==> src/rtl/div_unit_if.sv <==
// Handshake bundle between the EX stage and the iterative divider.
// The pipeline side drives operands and start; the divider returns stall, busy and the result.
interface div_unit_if #(
    parameter int WIDTH = 32
);
    logic             start;
    logic [2:0]       funct3;
    logic [WIDTH-1:0] op_a;
    logic [WIDTH-1:0] op_b;
    logic             stall;
    logic             busy;
    logic [WIDTH-1:0] result;
    logic             result_valid;

    modport master (
        output start, funct3, op_a, op_b,
        input  stall, busy, result, result_valid
    );

    modport slave (
        input  start, funct3, op_a, op_b,
        output stall, busy, result, result_valid
    );
endinterface

==> src/rtl/div_unit.sv <==
// Iterative restoring divider for RV32M DIV/DIVU/REM/REMU, one quotient bit per cycle.
// Divide-by-zero and signed overflow bypass the iteration and finish in one cycle.
module div_unit #(
    parameter int WIDTH = 32
) (
    input  logic        clk,
    input  logic        rst,
    div_unit_if.slave   bus
);
    typedef enum logic [1:0] {
        IDLE = 2'd0,
        BUSY = 2'd1,
        DONE = 2'd2
    } state_t;

    localparam logic [WIDTH-1:0] ONE     = {{(WIDTH-1){1'b0}}, 1'b1};
    localparam logic [WIDTH-1:0] ZERO    = {WIDTH{1'b0}};
    localparam logic [WIDTH-1:0] ALL_ONE = {WIDTH{1'b1}};
    localparam logic [WIDTH-1:0] MIN_NEG = {1'b1, {(WIDTH-1){1'b0}}};

    function automatic logic [WIDTH-1:0] negate(input logic [WIDTH-1:0] v);
        return (~v) + ONE;
    endfunction

    state_t           state_r;
    logic [5:0]       count_r;
    logic [2:0]       funct3_r;
    logic [WIDTH-1:0] divisor_r;
    logic [WIDTH-1:0] quo_r;
    logic [WIDTH:0]   rem_r;
    logic [WIDTH-1:0] result_r;
    logic             q_neg_r;
    logic             r_neg_r;
    logic             busy_r;
    logic             valid_r;

    logic             is_signed_s;
    logic             div_zero_s;
    logic             overflow_s;
    logic [WIDTH-1:0] a_mag_s;
    logic [WIDTH-1:0] b_mag_s;
    logic [WIDTH-1:0] fast_result_s;
    logic [WIDTH:0]   rem_shift_s;
    logic             q_bit_s;
    logic [WIDTH:0]   rem_next_s;
    logic [WIDTH-1:0] quo_next_s;
    logic [WIDTH-1:0] final_result_s;
    logic             stall_s;
    logic [1:0]       spare_unused_s;

    // Rem_r's top bit is always clear after a subtraction; funct3 bit 2 is common to all four ops
    assign spare_unused_s = {rem_r[WIDTH], funct3_r[2]};

    // Decode the incoming operation: magnitudes, special cases and the fast-path answer
    always_comb begin
        is_signed_s   = ~bus.funct3[0];
        div_zero_s    = (bus.op_b == ZERO);
        overflow_s    = is_signed_s && (bus.op_a == MIN_NEG) && (bus.op_b == ALL_ONE);
        a_mag_s       = bus.op_a;
        b_mag_s       = bus.op_b;
        fast_result_s = ZERO;
        if (is_signed_s && bus.op_a[WIDTH-1]) begin
            a_mag_s = negate(bus.op_a);
        end else begin
            a_mag_s = bus.op_a;
        end
        if (is_signed_s && bus.op_b[WIDTH-1]) begin
            b_mag_s = negate(bus.op_b);
        end else begin
            b_mag_s = bus.op_b;
        end
        if (div_zero_s) begin
            fast_result_s = bus.funct3[1] ? bus.op_a : ALL_ONE;
        end else begin
            fast_result_s = bus.funct3[1] ? ZERO : MIN_NEG;
        end
    end

    // One restoring step: shift in the next dividend bit and subtract if it fits
    always_comb begin
        rem_shift_s    = {rem_r[WIDTH-1:0], quo_r[WIDTH-1]};
        q_bit_s        = (rem_shift_s >= {1'b0, divisor_r});
        rem_next_s     = rem_shift_s;
        quo_next_s     = {quo_r[WIDTH-2:0], q_bit_s};
        final_result_s = ZERO;
        if (q_bit_s) begin
            rem_next_s = rem_shift_s - {1'b0, divisor_r};
        end else begin
            rem_next_s = rem_shift_s;
        end
        if (funct3_r[1]) begin
            final_result_s = r_neg_r ? negate(rem_next_s[WIDTH-1:0]) : rem_next_s[WIDTH-1:0];
        end else begin
            final_result_s = q_neg_r ? negate(quo_next_s) : quo_next_s;
        end
    end

    // Freeze request: the accepting cycle plus every iteration, never while in reset
    assign stall_s = ~rst && (((state_r == IDLE) && bus.start) || (state_r == BUSY));

    assign bus.stall        = stall_s;
    assign bus.busy         = busy_r;
    assign bus.result       = result_r;
    assign bus.result_valid = valid_r;

    // Control FSM with datapath registers and registered status outputs
    always_ff @(posedge clk) begin
        if (rst) begin
            state_r   <= IDLE;
            count_r   <= 6'd0;
            funct3_r  <= 3'd0;
            divisor_r <= ZERO;
            quo_r     <= ZERO;
            rem_r     <= {(WIDTH+1){1'b0}};
            result_r  <= ZERO;
            q_neg_r   <= 1'b0;
            r_neg_r   <= 1'b0;
            busy_r    <= 1'b0;
            valid_r   <= 1'b0;
        end else begin
            case (state_r)
                IDLE: begin
                    valid_r <= 1'b0;
                    busy_r  <= 1'b0;
                    if (bus.start) begin
                        funct3_r  <= bus.funct3;
                        divisor_r <= b_mag_s;
                        quo_r     <= a_mag_s;
                        rem_r     <= {(WIDTH+1){1'b0}};
                        count_r   <= 6'd0;
                        q_neg_r   <= is_signed_s && (bus.op_a[WIDTH-1] ^ bus.op_b[WIDTH-1]);
                        r_neg_r   <= is_signed_s && bus.op_a[WIDTH-1];
                        if (div_zero_s || overflow_s) begin
                            result_r <= fast_result_s;
                            valid_r  <= 1'b1;
                            state_r  <= DONE;
                        end else begin
                            busy_r  <= 1'b1;
                            state_r <= BUSY;
                        end
                    end else begin
                        state_r <= IDLE;
                    end
                end
                BUSY: begin
                    rem_r <= rem_next_s;
                    quo_r <= quo_next_s;
                    if (count_r == 6'(WIDTH - 1)) begin
                        result_r <= final_result_s;
                        count_r  <= 6'd0;
                        busy_r   <= 1'b0;
                        valid_r  <= 1'b1;
                        state_r  <= DONE;
                    end else begin
                        count_r <= count_r + 6'd1;
                        state_r <= BUSY;
                    end
                end
                DONE: begin
                    valid_r <= 1'b0;
                    busy_r  <= 1'b0;
                    state_r <= IDLE;
                end
                default: begin
                    valid_r <= 1'b0;
                    busy_r  <= 1'b0;
                    count_r <= 6'd0;
                    state_r <= IDLE;
                end
            endcase
        end
    end
endmodule

==> src/flat_wrapper.sv <==
// flat-port wrapper written by rule: the top's interface ports become plain ports
module div_unit_flat 
#(
    parameter int WIDTH = 32
)
  (clk, rst, bus_start, bus_funct3, bus_op_a, bus_op_b, bus_stall, bus_busy, bus_result, bus_result_valid);
  div_unit_if #(.WIDTH(WIDTH)) bus_i ();
  input  logic clk;
  input  logic rst;
  input wire logic [$bits(bus_i.start)-1:0] bus_start;
  input wire logic [$bits(bus_i.funct3)-1:0] bus_funct3;
  input wire logic [$bits(bus_i.op_a)-1:0] bus_op_a;
  input wire logic [$bits(bus_i.op_b)-1:0] bus_op_b;
  output wire logic [$bits(bus_i.stall)-1:0] bus_stall;
  output wire logic [$bits(bus_i.busy)-1:0] bus_busy;
  output wire logic [$bits(bus_i.result)-1:0] bus_result;
  output wire logic [$bits(bus_i.result_valid)-1:0] bus_result_valid;
  assign bus_i.start = bus_start;
  assign bus_i.funct3 = bus_funct3;
  assign bus_i.op_a = bus_op_a;
  assign bus_i.op_b = bus_op_b;
  assign bus_stall = bus_i.stall;
  assign bus_busy = bus_i.busy;
  assign bus_result = bus_i.result;
  assign bus_result_valid = bus_i.result_valid;
  div_unit #(.WIDTH(WIDTH)) u_core (.clk(clk), .rst(rst), .bus(bus_i));
endmodule
==> config.mk <==
export PLATFORM = asap7
export DESIGN_NAME = div_unit_flat
export DESIGN_NICKNAME = d
export VERILOG_FILES = /design/src/rtl/div_unit_if.sv /design/src/rtl/div_unit.sv /design/src/flat_wrapper.sv
export SDC_FILE = /design/constraint.sdc
export NUM_CORES = 1
export LEC_CHECK = 0
export BUFFER_PORTS_ARGS = -buffer_cell BUFx2_ASAP7_75t_R
export CAP_MARGIN = 20
export CORE_UTILIZATION = 35
export CORNER = TC
export CTS_CLUSTER_SIZE = 14
export DETAILED_ROUTE_END_ITERATION = 16
export GPL_ROUTABILITY_DRIVEN = 0
export PLACE_DENSITY = 0.65
export SETUP_SLACK_MARGIN = 20.0
export SLEW_MARGIN = 20
export SYNTH_ARGS = -nofsm -noshare
export SYNTH_HDL_FRONTEND = slang
export SYNTH_SLANG_ARGS = --single-unit
export TNS_END_PERCENT = 50
==> constraint.sdc <==
# times in ps, capacitances in fF
create_clock -name clk -period 1360 [get_ports clk]
set_input_delay 136 -clock clk [delete_from_list [all_inputs] [get_ports clk]]
set_output_delay 136 -clock clk [all_outputs]
set_load 1 [all_outputs]
======== Word-level counts from Yosys, hierarchy flattened ========
Index checks and enable logic that the tools add are counted.
word-level totals
  register bits ........................... 142
  bits in latches ......................... 0
  RAM bits ................................ 0
  memory bits (read-only) ................. 0
  input port bits ......................... 70
  output and inout port bits .............. 35
  word-level logic and storage cells ...... 82
  memories kept ........................... 0
cells by class
  add/sub/neg operators ................... 6
  $mul .................................... 0
  divide/modulo/power cells ............... 0
  $lt $le $gt $ge ......................... 1
  eq/ne operators ......................... 8
  shift operators ......................... 0
  muxes and demuxes ....................... 32
  bitwise logic cells ..................... 8
  reduce and logical (&&, ||, !) cells .... 16
operators with widths
  cell                     count
  $mux W32                 14
  $pmux W32 S2             3
  $add A32 B1 Y32 const B  4
  $not A32 Y32             4
  $eq A32 B32 Y1 const B   2
  $ge A33 B32 Y1           1
  $logic_not A32 Y1        1
  $sub A32 B32 Y32         1
  $pmux W6 S3              1
  $mux W6                  2
  $logic_and A1 B1 Y1      7
  $add A6 B1 Y6 const B    1
  $eq A6 B5 Y1 const B     1
  $mux W1                  6
  $mux W2                  3
  $ne A2 B2 Y1 const B     3
  $reduce_and A2 Y1        3
  $pmux W1 S2              2
  $pmux W2 S2              1
  $reduce_and A4 Y1        1
  $not A1 Y1               3
  $eq A2 B1 Y1 const B     1
  $eq A2 B2 Y1 const B     1
  $logic_not A2 Y1         1
  other kinds (3)          4

======== Logic depth before layout (Yosys ltp) ========
Gate-level depths: netlist of the first run.
  word-level depth ........................ 8
  depth in mapped cells ................... 19
  gate-level depth less buffers ........... 16

======== Worst setup path before layout of the first run ========
OpenSTA, ideal clock, no wires.
  kind .................................... input to register
  start point ............................. in bus_op_b[4]
  end point ............................... reg u_core.result_r[21] (netlist: u_core.bus.result[21])
  setup time .............................. 6.8 ps
  arrival ................................. 697.4 ps
  setup slack ............................. 655.9 ps
  cell stages on the path ................. 16
  path through ............................ OR5x1 OR4x1 OR4x1 OR3x1 OR3x1 OR3x1 OR2x2 OR2x2 OR4x1 BUFx3 AND4x1 OR3x1 BUFx3 BUFx6f OR4x1 OA211x2
on the way
  word-level cells in the longest chain between the ends .. 5
  elaborated cells between the ends (all ways) .. 10
  classes of those cells .................. 2 x eq/ne; 4 x mux; 4 x reduce/logical
RTL lines
  item                                                 RTL line                        RTL
  from (decl)                                          flat_wrapper.sv:13              input wire logic [$bits(bus_i.op_b)-1:0] bus_op_b;
  $logic_not A32 Y1 or $eq A32 B32 Y1 (tied branches)  div_unit.sv:57, div_unit.sv:58
  $mux W32 or $logic_and A1 B1 Y1 (tied branches)      div_unit.sv:72, div_unit.sv:58
  $mux W32 or $logic_or A1 B1 Y1 (tied branches)       div_unit.sv:133                 if (div_zero_s || overflow_s) begin
  $mux W32 or $ne A2 B2 Y1 (tied branches)             n/a
  $pmux W32 S2 or $reduce_and A4 Y1 (tied branches)    n/a
  to (signal assigned)                                 div_unit.sv:134                 result_r <= fast_result_s;
  to (signal assigned)                                 div_unit.sv:149                 result_r <= final_result_s;
  to (decl)                                            div_unit.sv:31                  logic [WIDTH-1:0] result_r;
Parallel ways exist; a longest one is shown, timed or not. The select of a mux whose other input is x is not followed.
A chain may end at the register's enable or synchronous reset.

======== Worst setup path in the final report of the first run ========
  start point ............................. in bus_op_b[3]
  end point ............................... reg u_core.result_r[15] (netlist: u_core.bus.result[15])
The elaborated chain is that of the path after synthesis.

==> results of run 1 <==
## tightest hold or removal path, delay by kind of cell (launching register included)
kind / cells / cell delay (ps)
DFF: 1 / 47
and+or+nand+nor: 1 / 15
buffers and inverters: 1 / 10
## cell families after synthesis
| kind of cell | synth area share (%) |
|---|---|
| simple gates | 25.7 |
| compound gates | 30.6 |
| buf+inv | 6.53 |
| xor+xnor | 15.2 |
| flops | 21.1 |
| fa+ha+maj | 0.712 |
## state kept, by name, indices dropped and copies added (netlist names)
register	cells
u_core.quo_r	32
u_core.count_r	6
u_core.bus.busy	1
u_core.bus.result_valid	1
u_core.r_neg_r	1
u_core.divisor_r	32
u_core.funct3_r	1
u_core.bus.result	32
u_core.q_neg_r	1
u_core.state_r	2
u_core.rem_r	32
## Yosys cell counts, drive strengths merged (17+ instances only)
| cell type | number |
|---|---|
| DFFHQN | 141 |
| XNOR2 | 139 |
| AND2 | 121 |
| INV | 119 |
| AO21 | 107 |
| BUF | 101 |
| OA21 | 98 |
| NAND2 | 97 |
| OA211 | 84 |
| AND3 | 73 |
| NOR2 | 63 |
| OR3 | 63 |
| XOR2 | 46 |
| AND4 | 32 |
| AO32 | 32 |
| OA222 | 32 |
| OR4 | 32 |
| OR2 | 29 |
| AOI21 | 28 |
| AO22 | 22 |
| AO221 | 20 |
| OAI21 | 17 |
## layout by cell type, fill, tap and decap left out, drive strengths merged, types with 9 or more instances in the layout
master / n
NAND2: 97
AND4: 32
OAI21: 17
NAND3: 10
OA31: 10
OR5: 9
AND2: 121
XOR2: 46
BUF: 142
AOI22: 11
AO32: 32
OAI22: 10
XNOR2: 139
MAJ: 9
AO22: 22
AO21: 107
AOI21: 28
OR2: 29
OR4: 32
OA21: 98
AO221: 20
OA211: 84
NOR2: 63
OA222: 32
INV: 123
DFFHQN: 141
OR3: 63
AND3: 73
## how the worst max path moves through the flow
stage | startpoint | end | slack, ps | cells after the start
floorplan | bus_op_b[4] | u_core.bus.result[21] | 656 | 16
global placement | bus_op_b[3] | u_core.bus.result[27] | 523 | 15
detailed placement | bus_op_b[3] | u_core.bus.result[27] | 519 | 15
CTS | bus_op_b[3] | u_core.bus.result[15] | 599 | 16
global route | bus_op_b[3] | u_core.bus.result[15] | 567 | 16
finish | bus_op_b[3] | u_core.bus.result[15] | 586 | 16
## routing by layer
layer  wire length (um)  share of wire [%]  vias up
M1                    -                  -     5826
M2                 1960                 38     8621
M3                 2470                 49      904
M4                  479                9.4      129
M5                  183                3.6        6
M6                    0                  0        6
M7                    0                  0        -
## stage by stage
step	util [%]	cells	area, sq um
global placement	36.2	1777	200
global route	37.8	1811	209
finish	37.8	1811	209
detailed placement	36.2	1777	200
CTS	37.7	1809	209
floorplan	-	1592	195
## power groups by stage
stage	sequential (uW)	clock [uW]	combinational (uW)
floorplan	151	0	216
detailed placement	156	0	242
CTS	153	186	243
global placement	156	0	240
global route	154	191	254
finish	153	185	244
## cell type report
cell class	instances	area share, %
Clock buffer	28	3.79
Clock inverter	4	0.153
Inverter	119	2.50
Multi-Input combinational cell	1231	67.4
Sequential cell	141	19.7
Tap cell	174	2.43
Timing Repair Buffer	114	4.11
==> results by group, run 1 <==
Outcome
  • Outcome: finished clean

Synth
  • Register area share after synthesis: a little over a fifth
  • Asr flop ratio synth: 0%
  • Mean area per synthesized cell: 0.122 sq um
  • Post-synth top area cell: DFFHQNx1
  • Yosys reg bits: roughly 140
  • Post-synthesis cell count: between 1500 and 2000
  • Syn nets: 1663
  • Synth area leaders: DFFHQNx1 21%, XNOR2x2 11%, AND2x2 5.4%, OA21x2 5.1%, OA211x2 5.0%
  • Ys flop type: DFFHQNx1
  • Distinct cells, synth: 39
  • Synth Cell Area: roughly 200 sq um
  • Syn. warnings: 1
  • Area share of the largest cell type after synthesis: around a fifth

Setup path
  • R2R Setup Slk: approximately 610 ps
  • Worst setup path category: primary input to flip-flop
  • Slowest CP cell: OR4x1
  • CP Buf/Inv Count: 2
  • Worst path top cell family by delay: simple AND/OR/NAND/NOR gates
  • Startpoint types: primary input
  • Critical R2R Capture: u_core.bus.result[21]
  • Worst Path Max Fanout: 44
  • Reg-to-Reg Start: u_core.divisor_r[17]
  • Req. time, crit path: approximately 1400 ps
  • Reg2Reg Depth: 15
  • Worst-path cell chain: BUFx2 -> OR5x1 -> OR4x1 -> OR4x1 -> OR3x1 -> OR3x1 -> OR3x1 -> OR2x2 -> OR2x2 -> OR4x1 -> AND4x1 -> OR3x1 -> BUFx3 -> AO221x1 -> AO21x1 -> OA211x2
  • Most frequent cell on the critical path: OR3x1
  • Critical Path End Type: flip-flop
  • Crit path largest cell delay: a little over 70 ps
  • Critical path arrival: between 800 and 900 ps

Hold path
  • Min-Delay Path Class: flip-flop to flip-flop
  • Hold Crit Depth: 2
  • Hold Crit Endpoint: u_core.count_r[5]
  • Min-delay src: u_core.count_r[5]

Placement
  • PortBufs: about 100
  • Post-Place Setup Slack: roughly 520 ps
  • Detailed Place HPWL: ~3.9 mm

Clock network
  • Num CTS Buffers: 17
  • Worst-Skew Late Latency: approximately 84 ps
  • Setup repair bufs after CTS: 0
  • Reg clk slew, reported paths: 13 ps
  • Clock sink total: 141
  • H-tree Lvls: 4
  • CTS max path bufs: 2
  • Hold buffers post-CTS: 0
  • CTS tree: done
  • Resize count post-CTS: 0
  • Clock root cell: BUFx8

STA
  • Fin worst setup slack: slightly below 600 ps
  • Minimum clock period: a little under 800 ps
  • Setup violators final: 0
  • RSZ-0062 raised after global routing: false
  • Setup TNS: 0 ps
  • FMAX: around 1300 MHz
  • Relative slew slack: 24.4%
  • Slew Limit Fails: 0
  • Final Hold Viols: 0
  • Final Skew: roughly 8.5 ps
  • Final worst-path cycle share: between 50% and 60%
  • Hold WS: 59.6 ps
  • Worst slew pin tran: 242 ps

Floorplan
  • Die outline area: approximately 650 sq um
  • Initial Utilization: 35.2%
  • Area of the core: 553 sq um
  • Die height: about 26 um
  • Io pins: 105
  • Chip width: approximately 26 um
  • # rows: just under 90

Cells and area
  • Share of cells above drive strength 1: between 40 and 50%
  • # fillers: 2668
  • ANT cells: 0
  • Area grow syn2layout: 7.40%
  • Footprint of the multi-input gates: 141 sq um
  • Total Nets Final: 1695
  • Register area: about 41 sq um

Routing
  • Routed wire length: around 5 mm
  • Post-DRT Antenna Nets: 0
  • DRT iter0 DRCs: around 370
  • DR DRC count: 0
  • Routed WL per cell: between 2 and 3 um
  • Via count: between 15000 and 20000
  • DR pass1 iterations: 4
  • DR vias/cell: 8.55

Global route
  • GR Util M2: between 20 and 25%
  • Total global-route track usage: a little under a tenth
  • First-pass GRT wire length: around 7.6 mm
  • GRT overflow: 0
  • M4 Track Usage GR: 2.43%
  • M3 Use GR: a little under a fifth
  • Vias in the first global route: about 14000
  • Largest net degree at the start of global routing: slightly above 90
  • Most used routing layer: M2

Pwr
  • Clock power share: approximately a third
  • Pwr/cell area: about 2800 nW/um^2
  • Total power draw: a little under 600 uW
  • Pint: 385 uW
  • Switching pwr: around 200 uW
  • Max IR drop VDD: 867 uV
  • Comb power frac: a little over two fifths
  • Net switching fraction of the power: 33.7%
  • Sequential power share: between 20% and 30%
  • Leakage Power: between 0.15 and 0.2 uW

Run
  • Maxcap violations: 0
Power figures use the tool's default switching activity.
==> inputs of run 2 (changes only) <==
Clock period 1360 ps to 790 ps, I/O delays scaled along.
==> run 2 against run 1 <==
Net effect: critical path depth fell by 2; hold slack worse by 14 ps; combinational power is 74% higher; global-route usage is essentially flat; wire length grew 0.79%; cell count is 1.0% higher; worst setup slack lost 530 ps; clock skew up 2.7 ps; flip-flop and latch count stayed put; clock power grew 75%; via count up 0.94%.
==> results by group, run 2 (synthesis results as in run 1) <==
Outcome
  • Outcome: finished clean

STA
  • Final Skew: between 10 and 15 ps
  • Relative slew slack: between 20% and 30%
  • Final worst-path cycle share: between 90% and 100%
  • Setup violators final: 0
  • Fin worst setup slack: 57.1 ps
  • RSZ-0062 raised after global routing: false
  • Setup TNS: 0 ps
  • Final Hold Viols: 0
  • Hold WS: roughly 45 ps
  • Slew Limit Fails: 0
  • Minimum clock period: 733 ps
  • FMAX: ~1400 MHz
  • Worst slew pin tran: between 200 and 250 ps

Cells and area
  • Area grow syn2layout: 8.71%
  • Total Nets Final: 1714
  • Share of cells above drive strength 1: a little under half
  • Commonest non-fill, non-tap cell in the layout: DFFHQNx1
  • Post-route insts no fill: roughly 1800
  • Final core utilization: 38.3%
  • Most frequent cells in the layout: 141 x DFFHQNx1, 139 x XNOR2x2, 121 x AND2x2, 118 x INVx1, 107 x AO21x1
  • ANT cells: 0
  • # fillers: 2652

Clock network
  • Num CTS Buffers: 17
  • Resize count post-CTS: 0
  • Clock root cell: BUFx8
  • H-tree Lvls: 4
  • Reg clk slew, reported paths: about 13 ps
  • CTS max path bufs: 2
  • Setup repair bufs after CTS: 0
  • Worst-Skew Late Latency: between 80 and 90 ps
  • CTS tree: done
  • Clock sink total: around 140
  • Hold buffers post-CTS: 0

Routing
  • DRT iter0 DRCs: 379
  • Routed wire length: a little over 5 mm
  • DR vias/cell: approximately 8.5
  • DR pass1 iterations: 4
  • Via count: 15600
  • Post-DRT Antenna Nets: 0
  • DR DRC count: 0
  • Routed WL per cell: ~2.8 um

Placement
  • Post-Place Setup Slack: a little over 60 ps
  • Placed insts: between 1500 and 2000
  • Detailed Place HPWL: 3.91 mm
  • PortBufs: 103

Setup path
  • Req. time, crit path: 861 ps
  • Crit path from: u_core.divisor_r[12]
  • CP Buf/Inv Count: 0
  • Critical R2R Capture: u_core.bus.result[21]
  • Worst Path Max Fanout: 25
  • Worst-path cell chain: XNOR2x2 -> AND4x1 -> AND4x1 -> AND4x1 -> OR4x1 -> NOR2x2 -> AO22x1 -> AO32x1 -> OR4x1 -> OR4x1 -> OA211x2 -> OA21x2 -> OR4x1 -> OA211x2
  • Most frequent cell on the critical path: OR4x1
  • Crit path largest cell delay: 74 ps
  • Worst setup path category: flip-flop to flip-flop
  • Worst path top cell family by delay: simple AND/OR/NAND/NOR gates
  • Slowest CP cell: DFFHQNx1
  • R2R Setup Slk: roughly 57 ps
  • Reg-to-Reg Start: u_core.divisor_r[12]
  • Critical path arrival: slightly above 800 ps
  • Critical Path End Type: flip-flop
  • Startpoint types: flip-flop
  • Reg2Reg Depth: 14

Global route
  • GRT overflow: 0
  • First-pass GRT wire length: 7.63 mm
  • Largest net degree at the start of global routing: 93
  • Vias in the first global route: roughly 14000
  • Total global-route track usage: roughly a tenth

Floorplan
  • Initial Utilization: between 30% and 40%
  • Area of the core: roughly 550 sq um
  • # rows: 87
  • Chip width: 25.6 um
  • Die height: ~26 um
  • Io pins: about 110
  • Die outline area: between 600 and 700 sq um

Pwr
  • Leakage Power: 0.202 uW
  • Max IR drop VDD: between 1500 and 2000 uV
  • Pwr/cell area: between 4000 and 5000 nW/um^2

Hold path
  • Min-delay src: bus_start
  • Min-Delay Path Class: primary input to flip-flop
  • Hold Crit Depth: 3
  • Hold Crit Endpoint: u_core.state_r[0]

Run
  • Maxcap violations: 0
## run 2: changes by cell type in the layout (fill, tap and decap cells not counted)
cell          before  now
BUFx4f             2    3
BUFx16f           16   18
INVx5              1    2
BUFx6f             2    3
BUFx3              9   25
CKINVDCx5p33       0    1
BUFx2            106  103
INVx6              0    1
INVx3              3    2
## run 2: per-layer routing
metal,vias to the layer above,track usage [%],routed length [um]
M7,-,0,0
M1,5864,-,-
M3,938,18.4,2460
M4,134,2.23,471
M5,2,3.22,197
M2,8698,22.0,2010
M6,2,0,0
## run 2: tightest hold or removal path, delay by kind of cell
kind            cells  cell delay (ps)
compound gates      1               23
buf+inv             1               21
simple gates        1               19
## run 2: worst max-delay path by stage
stage                                       end  slack, ps  cells past startpoint
final                     u_core.bus.result[21]         57                     14
after global routing      u_core.bus.result[21]         44                     14
after CTS                 u_core.bus.result[21]         64                     14
after detailed placement   u_core.bus.result[1]         61                     15
after global placement     u_core.bus.result[1]         64                     15
after floorplan           u_core.bus.result[21]        143                     16
## run 2: layout make-up
class                   instances  area (sq um)  share of cell area [%]
multi-input cells            1231           141                    66.5
flip-flops and latches        141          41.1                    19.4
repair buffers                133          10.8                    5.09
clock buffers                  26          7.81                    3.69
inverters                     119          5.22                    2.47
well taps                     174          5.07                    2.40
clock inverters                 6         0.787                   0.372
## run 2: metrics by stage
step / instance area (sq um) / total power [uW]
3_3_place_gp: 202 / 686
4_1_cts: 211 / 1010
3_5_place_dp: 202 / 689
6_report: 212 / 1010
5_1_grt: 212 / 1040
2_1_floorplan: 195 / 632
## run 2: power breakdown
| group | switching (uW) | internal [uW] | total, uW |
|---|---|---|---|
| registers | 23.2 | 239 | 263 |
| clock network | 109 | 215 | 324 |
| logic | 212 | 213 | 425 |
==> inputs of run 3 (changes only) <==
Settings changed: CORE_UTILIZATION 35 to 40, PLACE_DENSITY 0.65 to 0.71.
==> run 3 against run 2 <==
Net effect: die area is 12% lower; first-iteration DRC count unchanged; cell count down 0.87%; clock-buffer cell count down 1.
==> results by group, run 3 (synthesis results as in run 1) <==
Routing
  • Routed WL per cell: between 2 and 3 um
  • DR DRC count: 0
  • DR pass1 iterations: 4
  • Routed M4 length: between 500 and 600 um
  • Routed wire length: between 4 and 5 mm
  • WL M2: approximately 1.9 mm
  • DR vias/cell: approximately 8.6
  • Via count: roughly 16000
  • Post-DRT Antenna Nets: 0
  • Routed length on M3: roughly 2.4 mm
  • DRT iter0 DRCs: 379

Hold path
  • Min-Delay Path Class: primary input to flip-flop

Cells and area
  • Commonest non-fill, non-tap cell in the layout: DFFHQNx1
  • Total Nets Final: about 1700
  • # fillers: roughly 2400
  • ANT cells: 0
  • Area grow syn2layout: 7.93%
  • Share of cells above drive strength 1: 45.0%
  • Most frequent cells in the layout: 141 x DFFHQNx1, 139 x XNOR2x2, 121 x AND2x2, 118 x INVx1, 107 x AO21x1

Global route
  • First-pass GRT wire length: roughly 7.5 mm
  • Vias in the first global route: approximately 14000
  • GRT overflow: 0
  • Total global-route track usage: 10.1%
  • M3 Use GR: between 20% and 30%
  • Most used routing layer: M2
  • M4 Track Usage GR: approximately 2.2%
  • GR Util M2: a little under a quarter
  • Largest net degree at the start of global routing: 57

Floorplan
  • # rows: a little over 80
  • Die height: between 20 and 25 um
  • Chip width: between 20 and 25 um
  • Initial Utilization: 40.5%
  • Die outline area: 579 sq um
  • Area of the core: roughly 480 sq um
  • Io pins: approximately 110

Pwr
  • Max IR drop VDD: ~2000 uV
  • Comb power frac: between 40 and 50%
  • Clock power share: between 30% and 40%
  • Pint: 650 uW
  • Sequential power share: a little over a quarter
  • Switching pwr: roughly 340 uW
  • Leakage Power: 0.200 uW
  • Pwr/cell area: between 4000 and 5000 nW/um^2
  • Net switching fraction of the power: about 34%

Clock network
  • Num CTS Buffers: 17
  • Worst-Skew Late Latency: a little over 80 ps
  • Setup repair bufs after CTS: 0
  • Clock root cell: BUFx8
  • CTS max path bufs: 2
  • Clock sink total: between 100 and 150
  • H-tree Lvls: 4
  • Reg clk slew, reported paths: 13 ps
  • Hold buffers post-CTS: 0
  • CTS tree: done
  • Resize count post-CTS: 0

Run
  • Maxcap violations: 0

Setup path
  • Startpoint types: flip-flop
  • Req. time, crit path: around 860 ps
  • Critical path arrival: 807 ps
  • Critical Path End Type: flip-flop
  • Worst Path Max Fanout: 28
  • Worst setup path category: flip-flop to flip-flop

Placement
  • Detailed Place HPWL: 3.82 mm
  • Post-Place Setup Slack: 74.2 ps
  • PortBufs: around 100

STA
  • Final worst-path cycle share: just over 90%
  • Final Skew: a little over 7 ps
  • Slew Limit Fails: 0
  • Fin worst setup slack: between 50 and 60 ps
  • FMAX: about 1400 MHz
  • Relative slew slack: between 20% and 30%
  • Worst slew pin tran: around 230 ps
  • Setup violators final: 0
  • Minimum clock period: between 700 and 800 ps
  • RSZ-0062 raised after global routing: false
  • Setup TNS: 0 ps
  • Final Hold Viols: 0

Outcome
  • Outcome: finished clean
-- run 3: cell count changes in the layout (fill, tap and decap cells not counted) --
cell	delta
BUFx3	-4
BUFx6f	+2
BUFx24	-2
BUFx4f	-1
INVx5	+1
BUFx10	+2
BUFx16f	-2
-- run 3: power by group through the flow --
stage,Combinational (uW),Clock (uW),Sequential [uW]
after detailed placement,416,0,270
after floorplan,372,0,260
after CTS,417,306,264
after global placement,413,0,269
final,423,305,263
after global routing,439,314,264
-- run 3: layout make-up --
type,instances,area [sq um],share of cell area (%)
Clock buffer,25,7.23,3.44
Clock inverter,7,0.889,0.423
Inverter,119,5.22,2.49
Multi-Input combinational cell,1231,141,67.0
Sequential cell,141,41.1,19.6
Tap cell,162,4.72,2.25
Timing Repair Buffer,129,10.1,4.80
-- run 3: worst paths after layout --
check / start / endpoint / slack [ps] / depth (start not counted)
worst max-delay path: u_core.divisor_r[12] / u_core.bus.result[21] / 54 / 14
worst max register to register: u_core.divisor_r[12] / u_core.bus.result[21] / 54 / 14
worst min register to register: u_core.bus.result[6] / u_core.bus.result[6] / 59 / 1
worst min-delay path: bus_start / u_core.state_r[0] / 46 / 3
-- run 3: critical path, stage by stage, from the launching register on --
cell      delay [ps]
DFFHQNx1          74
XNOR2x2           43
AND4x1            46
AND4x1            55
AND4x1            40
OR4x1             34
NOR2x2            53
AO22x1            53
AO32x1            36
OR4x1             62
OR4x1             72
OA211x2           47
OA21x2            25
OR4x1             35
OA211x2           36
-- run 3: per-stage QoR --
step           std cells  hold WS, ps  utilization (%)  total power (uW)  area, sq um
3_3_place_gp        1778         58.6             41.9               682          201
3_5_place_dp        1778         58.1             41.9               686          201
2_1_floorplan       1592         56.4                -               632          195
4_1_cts             1810         40.1             43.6               987          209
5_1_grt             1814         44.2             43.7              1020          210
6_report            1814         46.5             43.7               991          210
-- run 3: metal layers --
metal | up-vias | share of wire (%)
M1 | 5856 | -
M2 | 8617 | 37
M3 | 1062 | 49
M4 | 129 | 10
M5 | 0 | 3.1
M6 | 0 | 0
M7 | - | 0
